This run uses the IHP SG13G2 PDK with a modified .lib file. The gates' delay, capacitance and power values were changed, so the results differ from those of the original IHP SG13G2. The other PDK files (.lef, .gds, wire RC) are unchanged.

## src/rtl/checksum_verify.sv

```systemverilog
`timescale 1ns/1ps
`default_nettype none
// ============================================================================
// Module   : checksum_verify
// Purpose  : Byte-serial receiver/checker for the cluster checksum format.
//            Each cluster is CLUSTER_BYTES data bytes followed by one checksum
//            byte (two's complement of the 8-bit data sum). Data bytes are
//            forwarded through a one-entry output register; checksum bytes
//            are consumed and turned into per-cluster and per-frame results.
// Optional : `define CHK_ERR_COUNT_EN adds the err_count output (failing
//            clusters in the current frame).
// Ports    :
//   clk          rising-edge clock
//   rst_n        asynchronous active-low reset
//   flush        synchronous frame abort
//   in_valid     in_byte valid
//   in_ready     block accepts in_byte this cycle
//   in_byte[7:0] stream byte (data or checksum)
//   out_valid    out_byte holds a forwarded data byte
//   out_ready    downstream accepts out_byte
//   out_byte     forwarded data byte
//   clu_valid    one-cycle pulse, cluster result available
//   clu_ok       cluster checksum matched (valid with clu_valid)
//   frame_valid  one-cycle pulse, frame complete
//   frame_ok     every cluster of the frame matched (valid with frame_valid)
//   err_count    failing clusters in frame (CHK_ERR_COUNT_EN only)
// Revision : 1.0 - initial release
// ============================================================================
module checksum_verify #(
   parameter int CLUSTER_BYTES = 4,
   parameter int NUM_CLUSTERS  = 6
) (
   input  logic       clk,
   input  logic       rst_n,
   input  logic       flush,
   input  logic       in_valid,
   output logic       in_ready,
   input  logic [7:0] in_byte,
   output logic       out_valid,
   input  logic       out_ready,
   output logic [7:0] out_byte,
   output logic       clu_valid,
   output logic       clu_ok,
   output logic       frame_valid,
   output logic       frame_ok
`ifdef CHK_ERR_COUNT_EN
   ,
   output logic [7:0] err_count
`endif
);

   localparam logic [3:0] c_last_byte = 4'(CLUSTER_BYTES - 1);
   localparam logic [7:0] c_last_clu  = 8'(NUM_CLUSTERS - 1);

   typedef enum logic [0:0] {
      ST_DATA = 1'b0,
      ST_CHK  = 1'b1
   } state_t;

   state_t     r_state;
   logic [3:0] r_byte_cnt;
   logic [7:0] r_clu_cnt;
   logic [7:0] r_sum;
   logic       r_frame_err;
   logic       r_out_valid;
   logic [7:0] r_out_byte;
   logic       r_clu_valid;
   logic       r_clu_ok;
   logic       r_frame_valid;
   logic       r_frame_ok;

   logic       w_in_ready;
   logic       w_accept;
   logic       w_load;
   logic       w_chk;
   logic [7:0] w_sum_next;
   logic       w_ok;

   // In DATA a byte can only be taken if the output register is free or is
   // being emptied this cycle; checksum bytes are never forwarded, so CHK
   // can always accept.
   assign w_in_ready = (r_state == ST_CHK) | ~r_out_valid | out_ready;
   assign w_accept   = in_valid & w_in_ready;
   // flush wins over a simultaneous accept: the byte is acknowledged but
   // has no effect.
   assign w_load     = w_accept & ~flush & (r_state == ST_DATA);
   assign w_chk      = w_accept & ~flush & (r_state == ST_CHK);
   assign w_sum_next = r_sum + in_byte;
   assign w_ok       = (w_sum_next == 8'h00);

   always_ff @(posedge clk or negedge rst_n) begin
      if (!rst_n) begin
         r_state       <= ST_DATA;
         r_byte_cnt    <= 4'd0;
         r_clu_cnt     <= 8'd0;
         r_sum         <= 8'd0;
         r_frame_err   <= 1'b0;
         r_out_valid   <= 1'b0;
         r_out_byte    <= 8'd0;
         r_clu_valid   <= 1'b0;
         r_clu_ok      <= 1'b0;
         r_frame_valid <= 1'b0;
         r_frame_ok    <= 1'b0;
      end else begin
         // result outputs are single-cycle pulses and read 0 otherwise
         r_clu_valid   <= 1'b0;
         r_clu_ok      <= 1'b0;
         r_frame_valid <= 1'b0;
         r_frame_ok    <= 1'b0;

         // output register: a held byte survives flush until consumed
         if (w_load) begin
            r_out_byte  <= in_byte;
            r_out_valid <= 1'b1;
         end else if (out_ready) begin
            r_out_valid <= 1'b0;
         end

         if (flush) begin
            r_state     <= ST_DATA;
            r_byte_cnt  <= 4'd0;
            r_clu_cnt   <= 8'd0;
            r_sum       <= 8'd0;
            r_frame_err <= 1'b0;
         end else if (w_load) begin
            r_sum <= w_sum_next;
            if (r_byte_cnt == c_last_byte) begin
               r_byte_cnt <= 4'd0;
               r_state    <= ST_CHK;
            end else begin
               r_byte_cnt <= r_byte_cnt + 4'd1;
            end
         end else if (w_chk) begin
            r_clu_valid <= 1'b1;
            r_clu_ok    <= w_ok;
            r_sum       <= 8'd0;
            r_state     <= ST_DATA;
            if (r_clu_cnt == c_last_clu) begin
               r_clu_cnt     <= 8'd0;
               r_frame_valid <= 1'b1;
               r_frame_ok    <= ~(r_frame_err | ~w_ok);
               r_frame_err   <= 1'b0;
            end else begin
               r_clu_cnt   <= r_clu_cnt + 8'd1;
               r_frame_err <= r_frame_err | ~w_ok;
            end
         end
      end
   end

`ifdef CHK_ERR_COUNT_EN
   logic [7:0] r_err_count;
   logic [7:0] w_err_base;

   // The count is read in the frame_valid cycle, so it is cleared on the
   // following edge; a checksum accept cannot coincide with that edge
   // (at least two data bytes separate checksums), but stacking the clear
   // under the increment keeps the ordering explicit anyway.
   assign w_err_base = r_frame_valid ? 8'd0 : r_err_count;

   always_ff @(posedge clk or negedge rst_n) begin
      if (!rst_n) begin
         r_err_count <= 8'd0;
      end else if (flush) begin
         r_err_count <= 8'd0;
      end else if (w_chk && !w_ok) begin
         r_err_count <= w_err_base + 8'd1;
      end else begin
         r_err_count <= w_err_base;
      end
   end

   assign err_count = r_err_count;
`endif

   assign in_ready    = w_in_ready;
   assign out_valid   = r_out_valid;
   assign out_byte    = r_out_byte;
   assign clu_valid   = r_clu_valid;
   assign clu_ok      = r_clu_ok;
   assign frame_valid = r_frame_valid;
   assign frame_ok    = r_frame_ok;

endmodule
`default_nettype wire

```

## config.mk

```make
export PLATFORM = ihp-sg13g2
export DESIGN_NAME = checksum_verify
export DESIGN_NICKNAME = d
export VERILOG_FILES = /design/src/rtl/checksum_verify.sv
export SDC_FILE = /design/constraint.sdc
export NUM_CORES = 1
export LEC_CHECK = 0
export ABC_AREA = 1
export BUFFER_PORTS_ARGS = -buffer_cell sg13g2_buf_2
export CORE_UTILIZATION = 48
export DETAILED_ROUTE_END_ITERATION = 8
export LIB_FILES = /design/modified/sg13g2_stdcell_typ_1p20V_25C.lib
export PLACE_DENSITY = 0.7
export SYNTH_ARGS = -nofsm -noshare
export SYNTH_HDL_FRONTEND = slang
export SYNTH_SLANG_ARGS = --single-unit
export TNS_END_PERCENT = 30
```

## constraint.sdc

```tcl
create_clock -name clk -period 2.85 [get_ports clk]
set_clock_uncertainty 0.05 [all_clocks]
set_input_delay 0.285 -clock clk [delete_from_list [all_inputs] [get_ports clk]]
set_output_delay 0.285 -clock clk [all_outputs]
set_load 0.02 [all_outputs]
```

## ihp-sg13g2_excerpts/config.mk

```make
# Excerpt of ihp-sg13g2/config.mk
# A value set with ?= is a default, which the design's own settings replace.
export DONT_USE_CELLS += \
sg13g2_lgcp_1 \
sg13g2_sighold \
sg13g2_slgcp_1 \
sg13g2_dfrbp_2
export IO_PLACER_V ?= Metal2
export IO_PLACER_H ?= Metal3
export CORE_MARGIN ?= 17.5
export PLACE_DENSITY ?= 0.65
export MIN_ROUTING_LAYER    ?= Metal2
export MAX_ROUTING_LAYER    ?= Metal5
```

## ihp-sg13g2_excerpts/tech.lef

```lef
# Excerpt of ihp-sg13g2/lef/sg13g2_tech.lef
LAYER Metal1
  TYPE ROUTING ;
  DIRECTION HORIZONTAL ;
  PITCH 0.42 ;
  WIDTH 0.16 ;
END Metal1
LAYER Metal2
  TYPE ROUTING ;
  DIRECTION VERTICAL ;
  PITCH 0.48 ;
  WIDTH 0.20 ;
END Metal2
LAYER Metal3
  TYPE ROUTING ;
  DIRECTION HORIZONTAL ;
  PITCH 0.42 ;
  WIDTH 0.20 ;
END Metal3
LAYER Metal4
  TYPE ROUTING ;
  DIRECTION VERTICAL ;
  PITCH 0.48 ;
  WIDTH 0.20 ;
END Metal4
LAYER Metal5
  TYPE ROUTING ;
  DIRECTION HORIZONTAL ;
  PITCH 0.42 ;
  WIDTH 0.20 ;
END Metal5
# Excerpt of ihp-sg13g2/lef/sg13g2_stdcell.lef
SITE CoreSite
  CLASS CORE ;
  SIZE 0.48 BY 3.78 ;
END CoreSite
```

## ihp-sg13g2_excerpts/setRC.tcl

```tcl
# Excerpt of ihp-sg13g2/setRC.tcl
# kohm/um and pF/um, for estimates until the routed wires are extracted.
set_layer_rc -layer Metal2 -resistance 2.53519E-03 -capacitance 1.69121E-04
set_layer_rc -layer Metal3 -resistance 1.54329E-03 -capacitance 1.82832E-04
set_layer_rc -layer Metal4 -resistance 6.31424E-04 -capacitance 1.66454E-04
set_layer_rc -layer Metal5 -resistance 6.84051E-04 -capacitance 8.57431E-05
set_wire_rc -signal -resistance 2.07259E-03 -capacitance 1.73072E-04
set_wire_rc -clock -resistance 2.48603E-03 -capacitance 1.44812E-04
```

## ihp-sg13g2_excerpts/modified/cells.lib

```liberty
/* modified .lib: these are not the original PDK's values */
/* An excerpt, not the whole library; the values are the modified ones that the flow read. Cells:
   for some kinds of gate, the type with the most instances after synthesis of the first run. It
   also covers part of the worst setup path after layout of the first run. Some of that path's arcs
   have their delay table, with only the index points near the path's slews and loads. The other
   tables are samples, cut to their first index points. Everything else is left out. */
/* /design/modified/sg13g2_stdcell_typ_1p20V_25C.lib (modified) */
library (sg13g2_stdcell_typ_1p20V_25C) {
  delay_model : table_lookup;
  capacitive_load_unit (1,pf);
  leakage_power_unit : "1pW";
  time_unit : "1ns";
  voltage_unit : "1V";
  nom_voltage : 1.2;
  power_lut_template (POWER_7x7ds1) {
    variable_1 : input_transition_time;
    variable_2 : total_output_net_capacitance;
  }
  lu_table_template (TIMING_DELAY_7x7ds1) {
    variable_1 : input_net_transition;
    variable_2 : total_output_net_capacitance;
  }
  power_lut_template (passive_POWER_7x1ds1) {
    variable_1 : input_transition_time;
  }
  cell (sg13g2_a21oi_1) {
    area : 9.072;
    cell_leakage_power : 74.41;
    pin (Y) {
      direction : "output";
      function : "!((A1*A2)+B1)";
      max_capacitance : 0.3;
      timing () {
        related_pin : "A1";
        timing_sense : negative_unate;
        timing_type : combinational;
        cell_rise (TIMING_DELAY_7x7ds1) {
          index_1 ("0.0186, 0.0966, 0.174");
          index_2 ("0.001, 0.0234, 0.039");
          values ( \
            "0.0637979, 0.243036, 0.365481", \
            "0.098801, 0.28718, 0.410202", \
            "0.117962, 0.324295, 0.448882" \
          );
        }
      }
    }
    pin (A1) {
      direction : "input";
      capacitance : 0.0022303;
    }
    pin (A2) {
      direction : "input";
      capacitance : 0.00225662;
    }
    pin (B1) {
      direction : "input";
      capacitance : 0.00212993;
    }
  }
  cell (sg13g2_buf_1) {
    area : 7.2576;
    pin (X) {
      direction : "output";
      function : "A";
      max_capacitance : 0.3;
      timing () {
        related_pin : "A";
        timing_sense : positive_unate;
        timing_type : combinational;
        cell_rise (TIMING_DELAY_7x7ds1) {
          index_1 ("0.3294, 0.6408");
          index_2 ("0.0234, 0.039");
          values ( \
            "0.293921, 0.35697", \
            "0.361062, 0.42357" \
          );
        }
      }
    }
    pin (A) {
      direction : "input";
      capacitance : 0.00181071;
    }
  }
  cell (sg13g2_buf_8) {
    area : 23.5872;
    cell_leakage_power : 464.102;
    pin (X) {
      direction : "output";
      function : "A";
      max_capacitance : 2.4;
    }
    pin (A) {
      direction : "input";
      capacitance : 0.00685262;
    }
  }
  cell (sg13g2_dfrbpq_1) {
    area : 48.9888;
    cell_leakage_power : 495.201;
    pin (Q) {
      direction : "output";
      function : "IQ";
      max_capacitance : 0.3;
      timing () {
        related_pin : "CLK";
        timing_sense : non_unate;
        timing_type : rising_edge;
        cell_rise (TIMING_DELAY_7x7ds1) {
          index_1 ("0.0186, 0.0966");
          index_2 ("0.001, 0.0234");
          values ( \
            "0.181322, 0.257005", \
            "0.224904, 0.301254" \
          );
        }
      }
    }
    pin (CLK) {
      direction : "input";
      capacitance : 0.00238192;
      internal_power () {
        rise_power (passive_POWER_7x1ds1) {
          index_1 ("0.0186, 0.0966");
          values ( \
            "0.0113782, 0.0109803" \
          );
        }
      }
    }
    pin (D) {
      direction : "input";
      capacitance : 0.00122087;
    }
    pin (RESET_B) {
      direction : "input";
      capacitance : 0.00437453;
    }
    ff (IQ,IQN) {
      clear : "RESET_B'";
      clocked_on : "CLK";
      next_state : "D";
    }
  }
  cell (sg13g2_inv_1) {
    area : 5.4432;
    cell_leakage_power : 46.6224;
    pin (Y) {
      direction : "output";
      function : "!(A)";
      max_capacitance : 0.3;
      timing () {
        related_pin : "A";
        timing_sense : negative_unate;
        timing_type : combinational;
        cell_fall (TIMING_DELAY_7x7ds1) {
          index_1 ("0.0186, 0.0966, 0.174, 0.3294");
          index_2 ("0.001, 0.0234, 0.039");
          values ( \
            "0.0258489, 0.0937927, 0.13859", \
            "0.0515895, 0.153205, 0.202127", \
            "0.0655288, 0.197464, 0.255024", \
            "0.0831585, 0.263692, 0.337945" \
          );
        }
      }
    }
    pin (A) {
      direction : "input";
      capacitance : 0.00275275;
    }
  }
  cell (sg13g2_mux2_1) {
    area : 18.144;
    cell_leakage_power : 130.56;
    pin (X) {
      direction : "output";
      function : "(!S*A0)+(S*A1)";
      max_capacitance : 0.3;
      timing () {
        related_pin : "A0";
        timing_sense : positive_unate;
        timing_type : combinational;
        cell_rise (TIMING_DELAY_7x7ds1) {
          index_1 ("0.0186, 0.0966, 0.174");
          index_2 ("0.001, 0.0234, 0.039");
          values ( \
            "0.125975, 0.238582, 0.309363", \
            "0.182603, 0.295741, 0.366676", \
            "0.221138, 0.3357, 0.406863" \
          );
        }
      }
      internal_power () {
        related_pin : "S";
        rise_power (POWER_7x7ds1) {
          index_1 ("0.0186, 0.0966");
          index_2 ("0.001, 0.0234");
          values ( \
            "0.0133429, 0.0139023", \
            "0.0132086, 0.0137397" \
          );
        }
      }
    }
    pin (A0) {
      direction : "input";
      capacitance : 0.00305861;
    }
    pin (A1) {
      direction : "input";
      capacitance : 0.00317307;
    }
    pin (S) {
      direction : "input";
      capacitance : 0.00555534;
    }
  }
  cell (sg13g2_nand2_1) {
    area : 7.2576;
    cell_leakage_power : 47.9349;
    pin (Y) {
      direction : "output";
      function : "!(A*B)";
      max_capacitance : 0.3;
      timing () {
        related_pin : "A";
        timing_sense : negative_unate;
        timing_type : combinational;
        cell_fall (TIMING_DELAY_7x7ds1) {
          index_1 ("0.0186, 0.0966, 0.174");
          index_2 ("0.001, 0.0234");
          values ( \
            "0.0322598, 0.132832", \
            "0.0566364, 0.177191", \
            "0.0703768, 0.215282" \
          );
        }
      }
      timing () {
        related_pin : "B";
        timing_sense : negative_unate;
        timing_type : combinational;
        cell_rise (TIMING_DELAY_7x7ds1) {
          index_1 ("0.0186, 0.0966");
          index_2 ("0.001, 0.0234");
          values ( \
            "0.0283326, 0.0965536", \
            "0.0558932, 0.142816" \
          );
        }
      }
      internal_power () {
        related_pin : "B";
        rise_power (POWER_7x7ds1) {
          index_1 ("0.0186, 0.0966");
          index_2 ("0.001, 0.0234");
          values ( \
            "0.00224424, 0.00241398", \
            "0.00206872, 0.00225736" \
          );
        }
      }
    }
    pin (A) {
      direction : "input";
      capacitance : 0.00256848;
    }
    pin (B) {
      direction : "input";
      capacitance : 0.00265053;
    }
  }
  cell (sg13g2_nor2_1) {
    area : 7.2576;
    cell_leakage_power : 58.8757;
    pin (Y) {
      direction : "output";
      function : "!(A+B)";
      max_capacitance : 0.3;
    }
    pin (A) {
      direction : "input";
      capacitance : 0.00294946;
    }
    pin (B) {
      direction : "input";
      capacitance : 0.00283149;
    }
  }
  cell (sg13g2_nor3_1) {
    area : 9.072;
    pin (Y) {
      direction : "output";
      function : "!(A+B+C)";
      max_capacitance : 0.3;
      timing () {
        related_pin : "C";
        timing_sense : negative_unate;
        timing_type : combinational;
        cell_rise (TIMING_DELAY_7x7ds1) {
          index_1 ("0.0186, 0.0966, 0.174");
          index_2 ("0.0234, 0.039");
          values ( \
            "0.248226, 0.380741", \
            "0.27676, 0.409796", \
            "0.306178, 0.438909" \
          );
        }
      }
    }
    pin (A) {
      direction : "input";
      capacitance : 0.00292065;
    }
    pin (B) {
      direction : "input";
      capacitance : 0.00293159;
    }
    pin (C) {
      direction : "input";
      capacitance : 0.0028118;
    }
  }
  cell (sg13g2_o21ai_1) {
    area : 9.072;
    cell_leakage_power : 93.7136;
    pin (Y) {
      direction : "output";
      function : "!((A1+A2)*B1)";
      max_capacitance : 0.3;
      timing () {
        related_pin : "A1";
        timing_sense : negative_unate;
        timing_type : combinational;
        cell_rise (TIMING_DELAY_7x7ds1) {
          index_1 ("0.174, 0.3294");
          index_2 ("0.001, 0.0234, 0.039");
          values ( \
            "0.144633, 0.360382, 0.497585", \
            "0.178029, 0.424842, 0.567806" \
          );
        }
      }
    }
    pin (A1) {
      direction : "input";
      capacitance : 0.0034727;
    }
    pin (A2) {
      direction : "input";
      capacitance : 0.00344082;
    }
    pin (B1) {
      direction : "input";
      capacitance : 0.00330592;
    }
  }
  cell (sg13g2_xor2_1) {
    area : 14.5152;
    cell_leakage_power : 173.728;
    pin (X) {
      direction : "output";
      function : "(A^B)";
      max_capacitance : 0.3;
      timing () {
        related_pin : "A";
        timing_sense : non_unate;
        timing_type : combinational;
        cell_rise (TIMING_DELAY_7x7ds1) {
          index_1 ("0.0186, 0.0966");
          index_2 ("0.001, 0.0234");
          values ( \
            "0.0957237, 0.310787", \
            "0.142364, 0.36474" \
          );
        }
      }
    }
    pin (A) {
      direction : "input";
      capacitance : 0.00603253;
    }
    pin (B) {
      direction : "input";
      capacitance : 0.00539239;
    }
  }
}
```

# results with the modified .lib
; Yosys cells after proc, flatten, opt, wreduce, memory -nomap -nowiden
; Cells that the tools add are included.
[word_totals]
ff_bits = 35
inputBits = 13
output_inout_bits = 14
wordCells = 71
[op_classes]
addsub = 3
n_eq_ne = 4
muxes = 34
n_bitwise = 12
n_reduce_logical = 7
[ops]
columns = operator, count
row1 = $mux 8, 7
row2 = $mux 1, 24
row3 = $mux 4, 3
row4 = $add 8x1->8 const B, 1
row5 = $add 8x8->8, 1
row6 = $eq 8x3->1 const B, 1
row7 = $logic_not 8->1, 1
row8 = $reduce_bool 2->1, 3
row9 = $not 1->1, 5
row10 = $add 4x1->4 const B, 1
row11 = $and 1x1->1, 4
row12 = $eq 4x2->1 const B, 1
row13 = $reduce_and 2->1, 2
row14 = $ne 3x2->1 const B, 1
row15 = $or 1x1->1, 3
row16 = $reduce_bool 3->1, 1
row17 = $ne 2x2->1 const B, 1

; Logic depth before layout (Yosys ltp)
; Gate-level depths: netlist of the first run.
[depth]
depth_word = 9
depth_mapped = 16
mapped_depth_nobuf = 16

; Worst setup path before layout of the first run
; OpenSTA, ideal clock, no wires.
[synth_timing]
path_type = input to register
from = in in_byte[0]
to = reg r_frame_ok (netlist: frame_ok)
setup_ns = 0.140
arrival_time_ns = 1.238
required_time_ns = 2.660
setup_slack_ns = 1.422
cell_stages = 14
n_path_buf = 0
cell_sequence = nand2_2 -> o21ai_1 -> nand2_1 -> nand2_2 -> nand2_2 -> nand2_2 -> nand2_2 -> nor2b_1 -> inv_2 -> nand2_1 -> nor2_2 -> nor2b_1 -> nand3_1 -> nor2b_1
[synth_via]
elab_chain_len = 9
[synth_lines]
columns = item, line_no
row1 = start: declaration, 38  ; input logic [7:0] in_byte,
row2 = $add 8x8->8, 88  ; assign w_sum_next = r_sum + in_byte;
row3 = $logic_not 8->1, 89  ; assign w_ok = (w_sum_next == 8'h00);
row4 = $not 1->1, 141  ; r_frame_ok <= ~(r_frame_err | ~w_ok);
row5 = $or 1x1->1, 141
row6 = $not 1->1, 141
row7 = $mux 1, 138  ; if (r_clu_cnt == c_last_clu) begin
row8 = $mux 1, 133  ; end else if (w_chk) begin
row9 = $mux 1, 125  ; end else if (w_load) begin
row10 = $mux 1, 119  ; if (flush) begin
row11 = end signal: assignment, 141
row12 = end: declaration, 70  ; logic r_frame_ok;
; Every way passes these cells.
; A chain may end at the register's enable or synchronous reset.

; Final worst setup path of the first run
[layout_timing]
from = reg r_state
to = reg r_sum[1]
[layout_via]
elab_chain_len = 7
elab_cells_between_ends = 10
cone_classes = mux: 2 / bitwise: 7 / reduce/logical: 1
[layout_lines]
columns = item, line_no
row1 = start: declaration, 60  ; state_t r_state;
row2 = start signal: assignment, 93  ; r_state <= ST_DATA;
row3 = start signal: assignment, 120  ; r_state <= ST_DATA;
row4 = start signal: assignment, 129  ; r_state <= ST_CHK;
row5 = $or 1x1->1 (2 in a row), 82  ; assign w_in_ready = (r_state == ST_CHK) | ~r_out_valid | out_ready;
row6 = $and 1x1->1, 83  ; assign w_accept = in_valid & w_in_ready;
row7 = $and 1x1->1, "86, 87"
row8 = $and 1x1->1, 86  ; assign w_load = w_accept & ~flush & (r_state == ST_DATA);
row9 = $mux 8, 125
row10 = $mux 8, 119
row11 = end signal: assignment, 126  ; r_sum <= w_sum_next;
row12 = end: declaration, 63  ; logic [7:0] r_sum;
; Several ways; a longest one is shown, not always the timed one.

; The excerpt's cells in the synthesized netlist of the first run
[synth_cell_usage]
columns = cell, count, total_area_um2
row1 = nand2_1, 37, 268.5
row2 = dfrbpq_1, 35, 1714.6
row3 = inv_1, 23, 125.2
row4 = nor2_1, 17, 123.4
row5 = nor3_1, 12, 108.9
row6 = o21ai_1, 12, 108.9
row7 = mux2_1, 8, 145.2
row8 = xor2_1, 8, 116.1
row9 = a21oi_1, 6, 54.4
row10 = buf_8, 1, 23.6
row11 = buf_1, 1, 7.3
row12 = other types (12), 37, 397.4
row13 = total, 197, 3193.3

; Worst setup path after layout of the first run, arc by arc
; Loads are pin plus wire capacitance. Wire resistance can move a delay away from a plain table lookup.
[layout_path_start]
path_type = register to register
launch_clk_at_ns = 0.3170
[layout_path_arcs]
columns = cell, arc, edges, wire_delay_in_ns, in_slew_ns, fanout, output_load_pF, arc_delay_ns, t_out_ns
row1 = dfrbpq_1, CLK -> Q, rise -> rise, 0.0000, 0.0562, 2, 0.0070, 0.2227, 0.5397
row2 = inv_1, A -> Y, rise -> fall, 0.0000, 0.0449, 3, 0.0135, 0.0786, 0.6184
row3 = nand2_1, B -> Y, fall -> rise, 0.0001, 0.0668, 2, 0.0064, 0.0646, 0.6830
row4 = nand2_1, A -> Y, rise -> fall, 0.0000, 0.0499, 3, 0.0132, 0.1010, 0.7840
row5 = nor3_1, C -> Y, fall -> rise, 0.0001, 0.0941, 7, 0.0264, 0.3008, 1.0849
row6 = buf_1, A -> X, rise -> rise, 0.0003, 0.3422, 7, 0.0373, 0.3524, 1.4376
row7 = inv_1, A -> Y, rise -> fall, 0.0001, 0.2298, 6, 0.0313, 0.2533, 1.6910
row8 = o21ai_1, A1 -> Y, fall -> rise, 0.0002, 0.1851, 1, 0.0060, 0.1962, 1.8874
[layout_path_end]
arrival_time_ns = 1.8875
required_time_ns = 2.9474
setup_slack_ns = 1.0599

# results with the modified .lib
==> results of run 1 <==
## synth_stat cells
master            n  area (um2)
sg13g2_inv_2      1        7.26
sg13g2_dfrbpq_1  35        1710
sg13g2_nor2_2     1        10.9
sg13g2_o21ai_1   12         109
sg13g2_nand2_2   11         120
sg13g2_buf_2      1        9.07
sg13g2_nand4_1    1        10.9
sg13g2_xor2_1     8         116
sg13g2_nor2b_1    7        63.5
sg13g2_buf_1      1        7.26
sg13g2_nand3b_1   1        12.7
sg13g2_nor2_1    17         123
sg13g2_mux2_1     8         145
sg13g2_nor3_1    12         109
sg13g2_nor3_2     1        16.3
sg13g2_nand2_1   37         269
sg13g2_nand2b_1   4        36.3
sg13g2_inv_1     23         125
sg13g2_a21oi_1    6        54.4
sg13g2_nand3_1    5        45.4
sg13g2_buf_8      1        23.6
sg13g2_nor4_2     1        21.8
sg13g2_xnor2_1    3        43.5
## worst max path at each step
| stage | start | to | slack [ps] |
|---|---|---|---|
| finish | r_state | r_sum[1] | 1060 |
| global route | r_state | r_sum[1] | 850 |
| CTS | r_state | r_sum[1] | 1090 |
| detailed placement | out_ready | r_byte_cnt[2] | 1030 |
| global placement | out_ready | r_byte_cnt[2] | 1070 |
| floorplan | in_byte[0] | frame_ok | 1420 |
## through the flow
step                std cells  cell area (um2)
global placement          227             3440
floorplan                 197             3190
CTS                       241             3600
detailed placement        227             3440
finish                    241             3600
global route              241             3600
## worst reg2reg max path, delay by kind of cell, from the launching register on
kind / cells / stage delay (ps)
flops: 1 / 220
compound gates: 1 / 200
buf+inv: 3 / 680
simple gates: 3 / 460
## area by class of cell
| cell class | instances | share of cell area [%] |
|---|---|---|
| clock inverter | 5 | 0.756 |
| multi-input combinational | 135 | 36.3 |
| sequential | 35 | 47.7 |
| clock buffer | 9 | 3.63 |
| inverter | 24 | 3.68 |
| timing repair buffer | 33 | 7.97 |
## report_power, final
part | total, mW | switching [mW] | internal, mW
clock network | 0.289 | 0.106 | 0.183
registers | 0.748 | 0.0154 | 0.733
logic | 0.160 | 0.0789 | 0.0813
## per-layer routing
metal,vias up,routed length (um)
Metal1,734,-
Metal2,597,2580
Metal3,19,2160
Metal4,3,123
Metal5,-,6
## flip-flops by register name, indices dropped and copies added (netlist names)
register,cells
r_frame_err,1
r_byte_cnt,4
r_state,1
clu_ok,1
r_sum,8
frame_ok,1
r_clu_cnt,8
frame_valid,1
out_valid,1
out_byte,8
clu_valid,1
## layout by cell type, fill, tap and decap left out, drive strengths merged
| master | count |
|---|---|
| a21oi | 6 |
| buf | 42 |
| dfrbpq | 35 |
| inv | 29 |
| mux2 | 8 |
| nand2 | 48 |
| nand2b | 4 |
| nand3 | 5 |
| nand3b | 1 |
| nand4 | 1 |
| nor2 | 18 |
| nor2b | 7 |
| nor3 | 13 |
| nor4 | 1 |
| o21ai | 12 |
| xnor2 | 3 |
| xor2 | 8 |
## cell families (layout without fill, tap and decap cells)
kind of cell,Yosys count,after routing,synth area share [%]
DFF,35,35,53.7
muxes,8,8,4.55
and+or+nand+nor,98,98,26.3
xor gates and xnor gates,11,11,5.00
buffers and inverters,27,71,5.40
AOI/OAI and AO/OA,18,18,5.11
==> results summary, run 1 <==
For this block, the routed nets add up to 4.87 mm of wire. The Metal3 usage in global routing is 8.29%. The initialized floorplan defines 21 standard-cell rows. The total number of clock tree sinks came out at 35.

Power comes to around 1.2 mW. Setup repair after global routing left no endpoint under its margin. In this run, synthesis produced a sequential element count of 35. Measured against its own limit, the worst slew margin works out to 86.4%. Counting buffers and inverters, the worst setup path is 7 cells deep. Buffers placed on the I/O ports in this run total 26. The transition time at the pin with the least slew margin came out at around 340 ps. The slowest stage of the critical path is the sg13g2_buf_1 cell.

The final global-route overflow total is 0. The final-layout fill cell count is roughly 380. The final weighted congestion in routability-driven placement came out at 0.471. The TritonCTS clock tree is done. After routing, the total negative slack on setup checks comes to 0 ps. The multi-input combinational cell area came out at around 1300 um2.

The average wire length per cell after detail routing came out at between 20 and 25 um. Metal2 is the most crowded layer. The leakage power summed over all cells came out at 136 nW. The total routing resource utilization after global routing came out at ~5.4%. The antenna diode instance count came out at 0. In this run the critical register-to-register path is captured at r_sum[1]. The number of pins exceeding their max-slew limit in the final report came out at 0. Global routing used 0% of the available Metal4 tracks. In this run the register-to-register setup slack is about 1100 ps. After detailed routing, the number of remaining DRC violations is 0. The first global-routing pass estimated 8.14 mm of wire. Global routing consumed, on the Metal2 layer, 14.0% of the routing resources. In this run, post-CTS repair resized a total of 0 instances. The setup fix buffers added after clock tree synthesis came out at 0.

The flow inserted 0 tap cells. Across the run, the number of max-cap violations was 0. Setup violations remaining at the end of the flow were counted as 0. The count of routing violations after the opening detailed-route iteration came out at around 70. The number of hold violations in the final report is 0. The min-delay analysis places its worst path in the category in2async. The setup path with the least slack is of type reg2reg. The flow ran to the end, and the final reports show no timing, DRC or antenna violations. The initial antenna violation count was 0. The startpoint of the most critical register-to-register path is r_state. The H-tree was split into 3 levels.

The startpoint class of the critical path is a flop. The number of instances in the synthesized netlist is approximately 200. The worst hold margin came out at ~130 ps.

The worst setup margin is 1060 ps. The signal on the critical path passes through inv_1 -> nand2_1 -> nand2_1 -> nor3_1 -> buf_1 -> inv_1 -> o21ai_1. The combined area of all synthesized cells came out at approximately 3200 um2. The relative area change from synthesis to final layout is 12.7%. The via count of the first global-routing pass came out at about 1400. The timing-limited maximum frequency is ~0.56 GHz.

After layout, the worst path uses a little over three fifths of the clock period. The average via count per standard cell came out at 5.61. The maximum number of pins on one net before global-route repair is 9. The die width came out at 117 um.

When the netlist entered floorplanning its net count stood at 210. The end-of-flow core utilization is a little under three fifths. The clock edge transition at the registers on the reported setup and hold paths is 60 ps. The post-placement setup slack is around 1000 ps. The I/O pin count is 27. The post-cts hold buffer count came out at 0.

In this design, the largest share of critical-path delay is due to buffers and inverters. The die is roughly 120 um tall. The final period demand of the worst path came out at between 1500 and 2000 ps.

The number of library cell types mapped by synthesis came out at 23. At the worst endpoint, the arrival time is 1890 ps. The max-fanout violation count is 0. Of all nets on the critical path, the largest fanout is 7.

The overall via count from detail_route is 1353. The number of buffer and inverter stages on the critical path came out at 3. The post-synthesis sequential area ratio came out at 53.7%. Clock tree synthesis selected as its root buffer the cell sg13g2_buf_4.

The number of nets in the finished design came out at about 250. Counting the buffers created by CTS gives 9. For this run, the number of Yosys warnings is 1. The wire-length estimate of the detail-placed layout is between 3 and 4 mm. The maximum number of buffers from clock root to sink came out at 2.

The layout cell share with drive strength beyond 1 is 20.7%. The initial utilization of the core area, before any placement, comes to just under 50%. The cell depth of the worst flop-to-flop path came out at 7.

The clock latency on the worst-skew pair came out at approximately 320 ps. The remaining number of nets flagged by the antenna check after routing came out at 0. The endpoint required time on the critical path is 2950 ps. Power spread over the standard cell area amounts to around 330 nW/um2.

The first-pass iteration count of the detailed router came out at 4. For this run, the slowest stage of the critical path takes ~350 ps. The die area came out at 13600 um2. Across the whole layout, storage elements account for 1710 um2.

STA classifies the critical path endpoint as a flop. The maximum vdd drop is 2.99 mV. The post-synthesis area per instance came out at around 16 um2. The core box area came out at between 6000 and 7000 um2.
Power figures use the tool's default switching activity.
==> run 2, diff against run 1 <==
==> constraint.sdc (replaced) <==
create_clock -name clk -period 1.8 [get_ports clk]
set_clock_uncertainty 0.05 [all_clocks]
set_input_delay 0.18 -clock clk [delete_from_list [all_inputs] [get_ports clk]]
set_output_delay 0.18 -clock clk [all_outputs]
set_load 0.02 [all_outputs]
# results with the modified .lib
==> run 2 against run 1 <==
Against the previous run: clock-buffer cell count is the same; via count shrank 0.67%; utilization rose by 0.79 points; critical path depth did not move; global-route usage shrank 0.10 points; register-to-register slack lost 870 ps; cell count is 1.7% higher; wire length decreased by 0.31%; first-iteration DRC count is 36% lower; non-clock buffer count up 4; cell area is 1.4% higher; die area unchanged.
==> results summary, run 2 (same netlist as run 1, synthesis figures left out) <==
For the worst setup path, the data required time is between 1500 and 2000 ps. The startpoint identified for the worst hold timing path is out_ready. The highest metal layer carrying signal wires in the routed design is Metal4.

The die width is ~120 um. STA classifies the critical path startpoint as an input port. The via count of the first global-routing pass is between 1000 and 1500. The wire length the detailed router placed on Metal2 came out at 2.52 mm. The initial standard-cell utilization of the core came out at between 40% and 50%. The timing-limited maximum frequency came out at 0.616 GHz.

The clock latency on the worst-skew pair is between 300 and 400 ps. The slowest stage of the critical path is the sg13g2_dlygate4sd3_1 cell. In this run the static leakage power is around 140 nW. The first global-routing pass estimated between 8 and 9 mm of wire. The congestion estimate from routability-driven global placement came to approximately 0.47.

The relative area change from synthesis to final layout is 14.3%. The number of buffer and inverter stages on the critical path is 4. The remaining design rule violation count came out at 0.

The clock tree synthesis step divided the H-tree into 3 levels. The final worst-path cycle share came out at 90.2%. Entering global routing, the biggest net connects 9 pins. Setup repair after global routing left no endpoint under its margin.

The number of pins exceeding their max-slew limit in the final report is 0. For the pin with the worst max-slew slack, the measured transition is around 260 ps. The clock passes through at most 2 buffers. During placement, the flow inserted port buffers numbering 26. Fill cells in the final layout number 359. The final period demand of the worst path came out at around 1600 ps. The final global-route overflow total is 0. In this run, CTS created clock tree buffers numbering 9.

Clock tree synthesis found a total of 35 sinks. The average via count per standard cell came out at ~5.5. The power density over cell area came out at 520 nW/um2.

Among the stages of the critical path, the cell type that occurs most often is sg13g2_buf_2. The multi-input combinational cell area is ~1300 um2. The number of hold violations in the final report is 0.

The setup slack of the worst register-to-register path came out at about 190 ps. The critical path starts at flush. The worst slew slack as a fraction of its limit came out at 89.7%. In this run the standard cell core region covers 6440 um2. The largest fanout on the critical path came out at 7.

Once detail routing completed, the nets flagged for antenna violations numbered 0. The die area came out at between 10000 and 15000 um2. The layout cell share with drive strength beyond 1 is ~22%. The number of placement rows is 21. The maximum vdd drop came out at about 2.5 mV. Detailed routing inserted a total of ~1300 vias. The largest stage delay on the critical path is ~520 ps. The post-route setup TNS is 0 ps. The routed wire length on Metal4 is 34 um. The design draws around 1.9 mW.

The startpoint identified for the worst register-to-register timing path is r_state. The type of destination of the critical path is a flop. The first-pass iteration count of the detailed router is 4. The TritonCTS clock tree is done. The flow ran to the end, and the final reports show no timing, DRC or antenna violations. The die outline height came out at ~120 um. The library cell used most frequently in the layout, excluding fill and tap cells, is sg13g2_nand2_1. The register cell area after layout came out at ~1700 um2. The Metal3 wire length came out at 2.31 mm. The path type of the worst setup path is in2reg. The count of routing violations after the opening detailed-route iteration came out at 44. The family with the most delay on the worst path is buffers and inverters. The initial antenna violation count came to 0. 0 antenna diodes ended up in the layout. In this run the worst hold path is classified as in2reg. The total routing resource utilization after global routing came out at 5.27%. The average wire length per cell after detail routing is ~20 um.

The critical path arrival came out at about 1800 ps. The max-fanout violation count is 0. Max-cap violations in this run came to 0.

The clock edge transition at the registers on the reported setup and hold paths is 60 ps. Once detailed placement completed, the half-perimeter wirelength came to ~3.7 mm. Post-CTS timing repair inserted 0 buffers for setup.

The aggregate routed wire length is between 4 and 5 mm. The number of setup violations in the final report is 0. The number of nets in the finished design is between 200 and 300. The clock tree root driver cell is sg13g2_buf_4. The signal on the critical path passes through dlygate4sd3_1 -> buf_2 -> nor3_2 -> buf_2 -> buf_1 -> a21oi_1 -> nor3_1.

The I/O pin count is 27. The top cell types in the final layout, fill and taps aside, are 37 x sg13g2_nand2_1, 35 x sg13g2_dfrbpq_1, 29 x sg13g2_buf_2. The number of tap cells added at floorplan is 0.
## run 2: final timing paths
kind | to | cells after the start
setup / recovery | r_byte_cnt[1] | 7
hold / removal | out_valid | 3
setup reg to reg | r_byte_cnt[1] | 8
hold reg to reg | r_clu_cnt[3] | 2
max in group asynchronous | r_sum[3] | 3
min in group asynchronous | r_clu_cnt[0] | 1
## run 2: layer usage
metal	global-route usage, %	vias up
Metal5	0	-
Metal4	0	0
Metal3	8.63	6
Metal2	13.0	594
Metal1	-	744
## run 2: layout make-up
| cell class | count | share of cell area, % |
|---|---|---|
| sequential | 35 | 47.0 |
| multi-input combinational | 135 | 36.0 |
| timing repair buffer | 37 | 9.05 |
| inverter | 24 | 3.63 |
| clock buffer | 9 | 3.58 |
| clock inverter | 5 | 0.746 |
## run 2: where the power goes
group | internal (mW) | switching (mW)
clock network | 0.289 | 0.165
registers | 1.16 | 0.0244
logic | 0.133 | 0.125
total | 1.58 | 0.314
## run 2: repair_timing
action                                  CTS  global route
hold endpoints to repair                  1             0
gates resized for setup                   0             1
hold buffers                              1             0
endpoints found under the setup margin    0             2
## run 2: through the flow
| step | area, um2 | std cells | util, % | hold WS (ps) | setup WS [ps] |
|---|---|---|---|---|---|
| after floorplan | 3190 | 197 | - | 243 | 377 |
| after global placement | 3470 | 230 | 53.8 | 280 | 75.8 |
| final | 3650 | 245 | 56.7 | 51.5 | 177 |
| after CTS | 3640 | 245 | 56.6 | 37.4 | 38.8 |
| after detailed placement | 3470 | 230 | 53.8 | 283 | 93.5 |
| after global routing | 3650 | 245 | 56.7 | 35.7 | 76.3 |
## run 2: tightest hold or removal path, stage by stage
cell and delay (ps):
sg13g2_buf_2 70, sg13g2_nor2b_1 50, sg13g2_nand2b_1 90
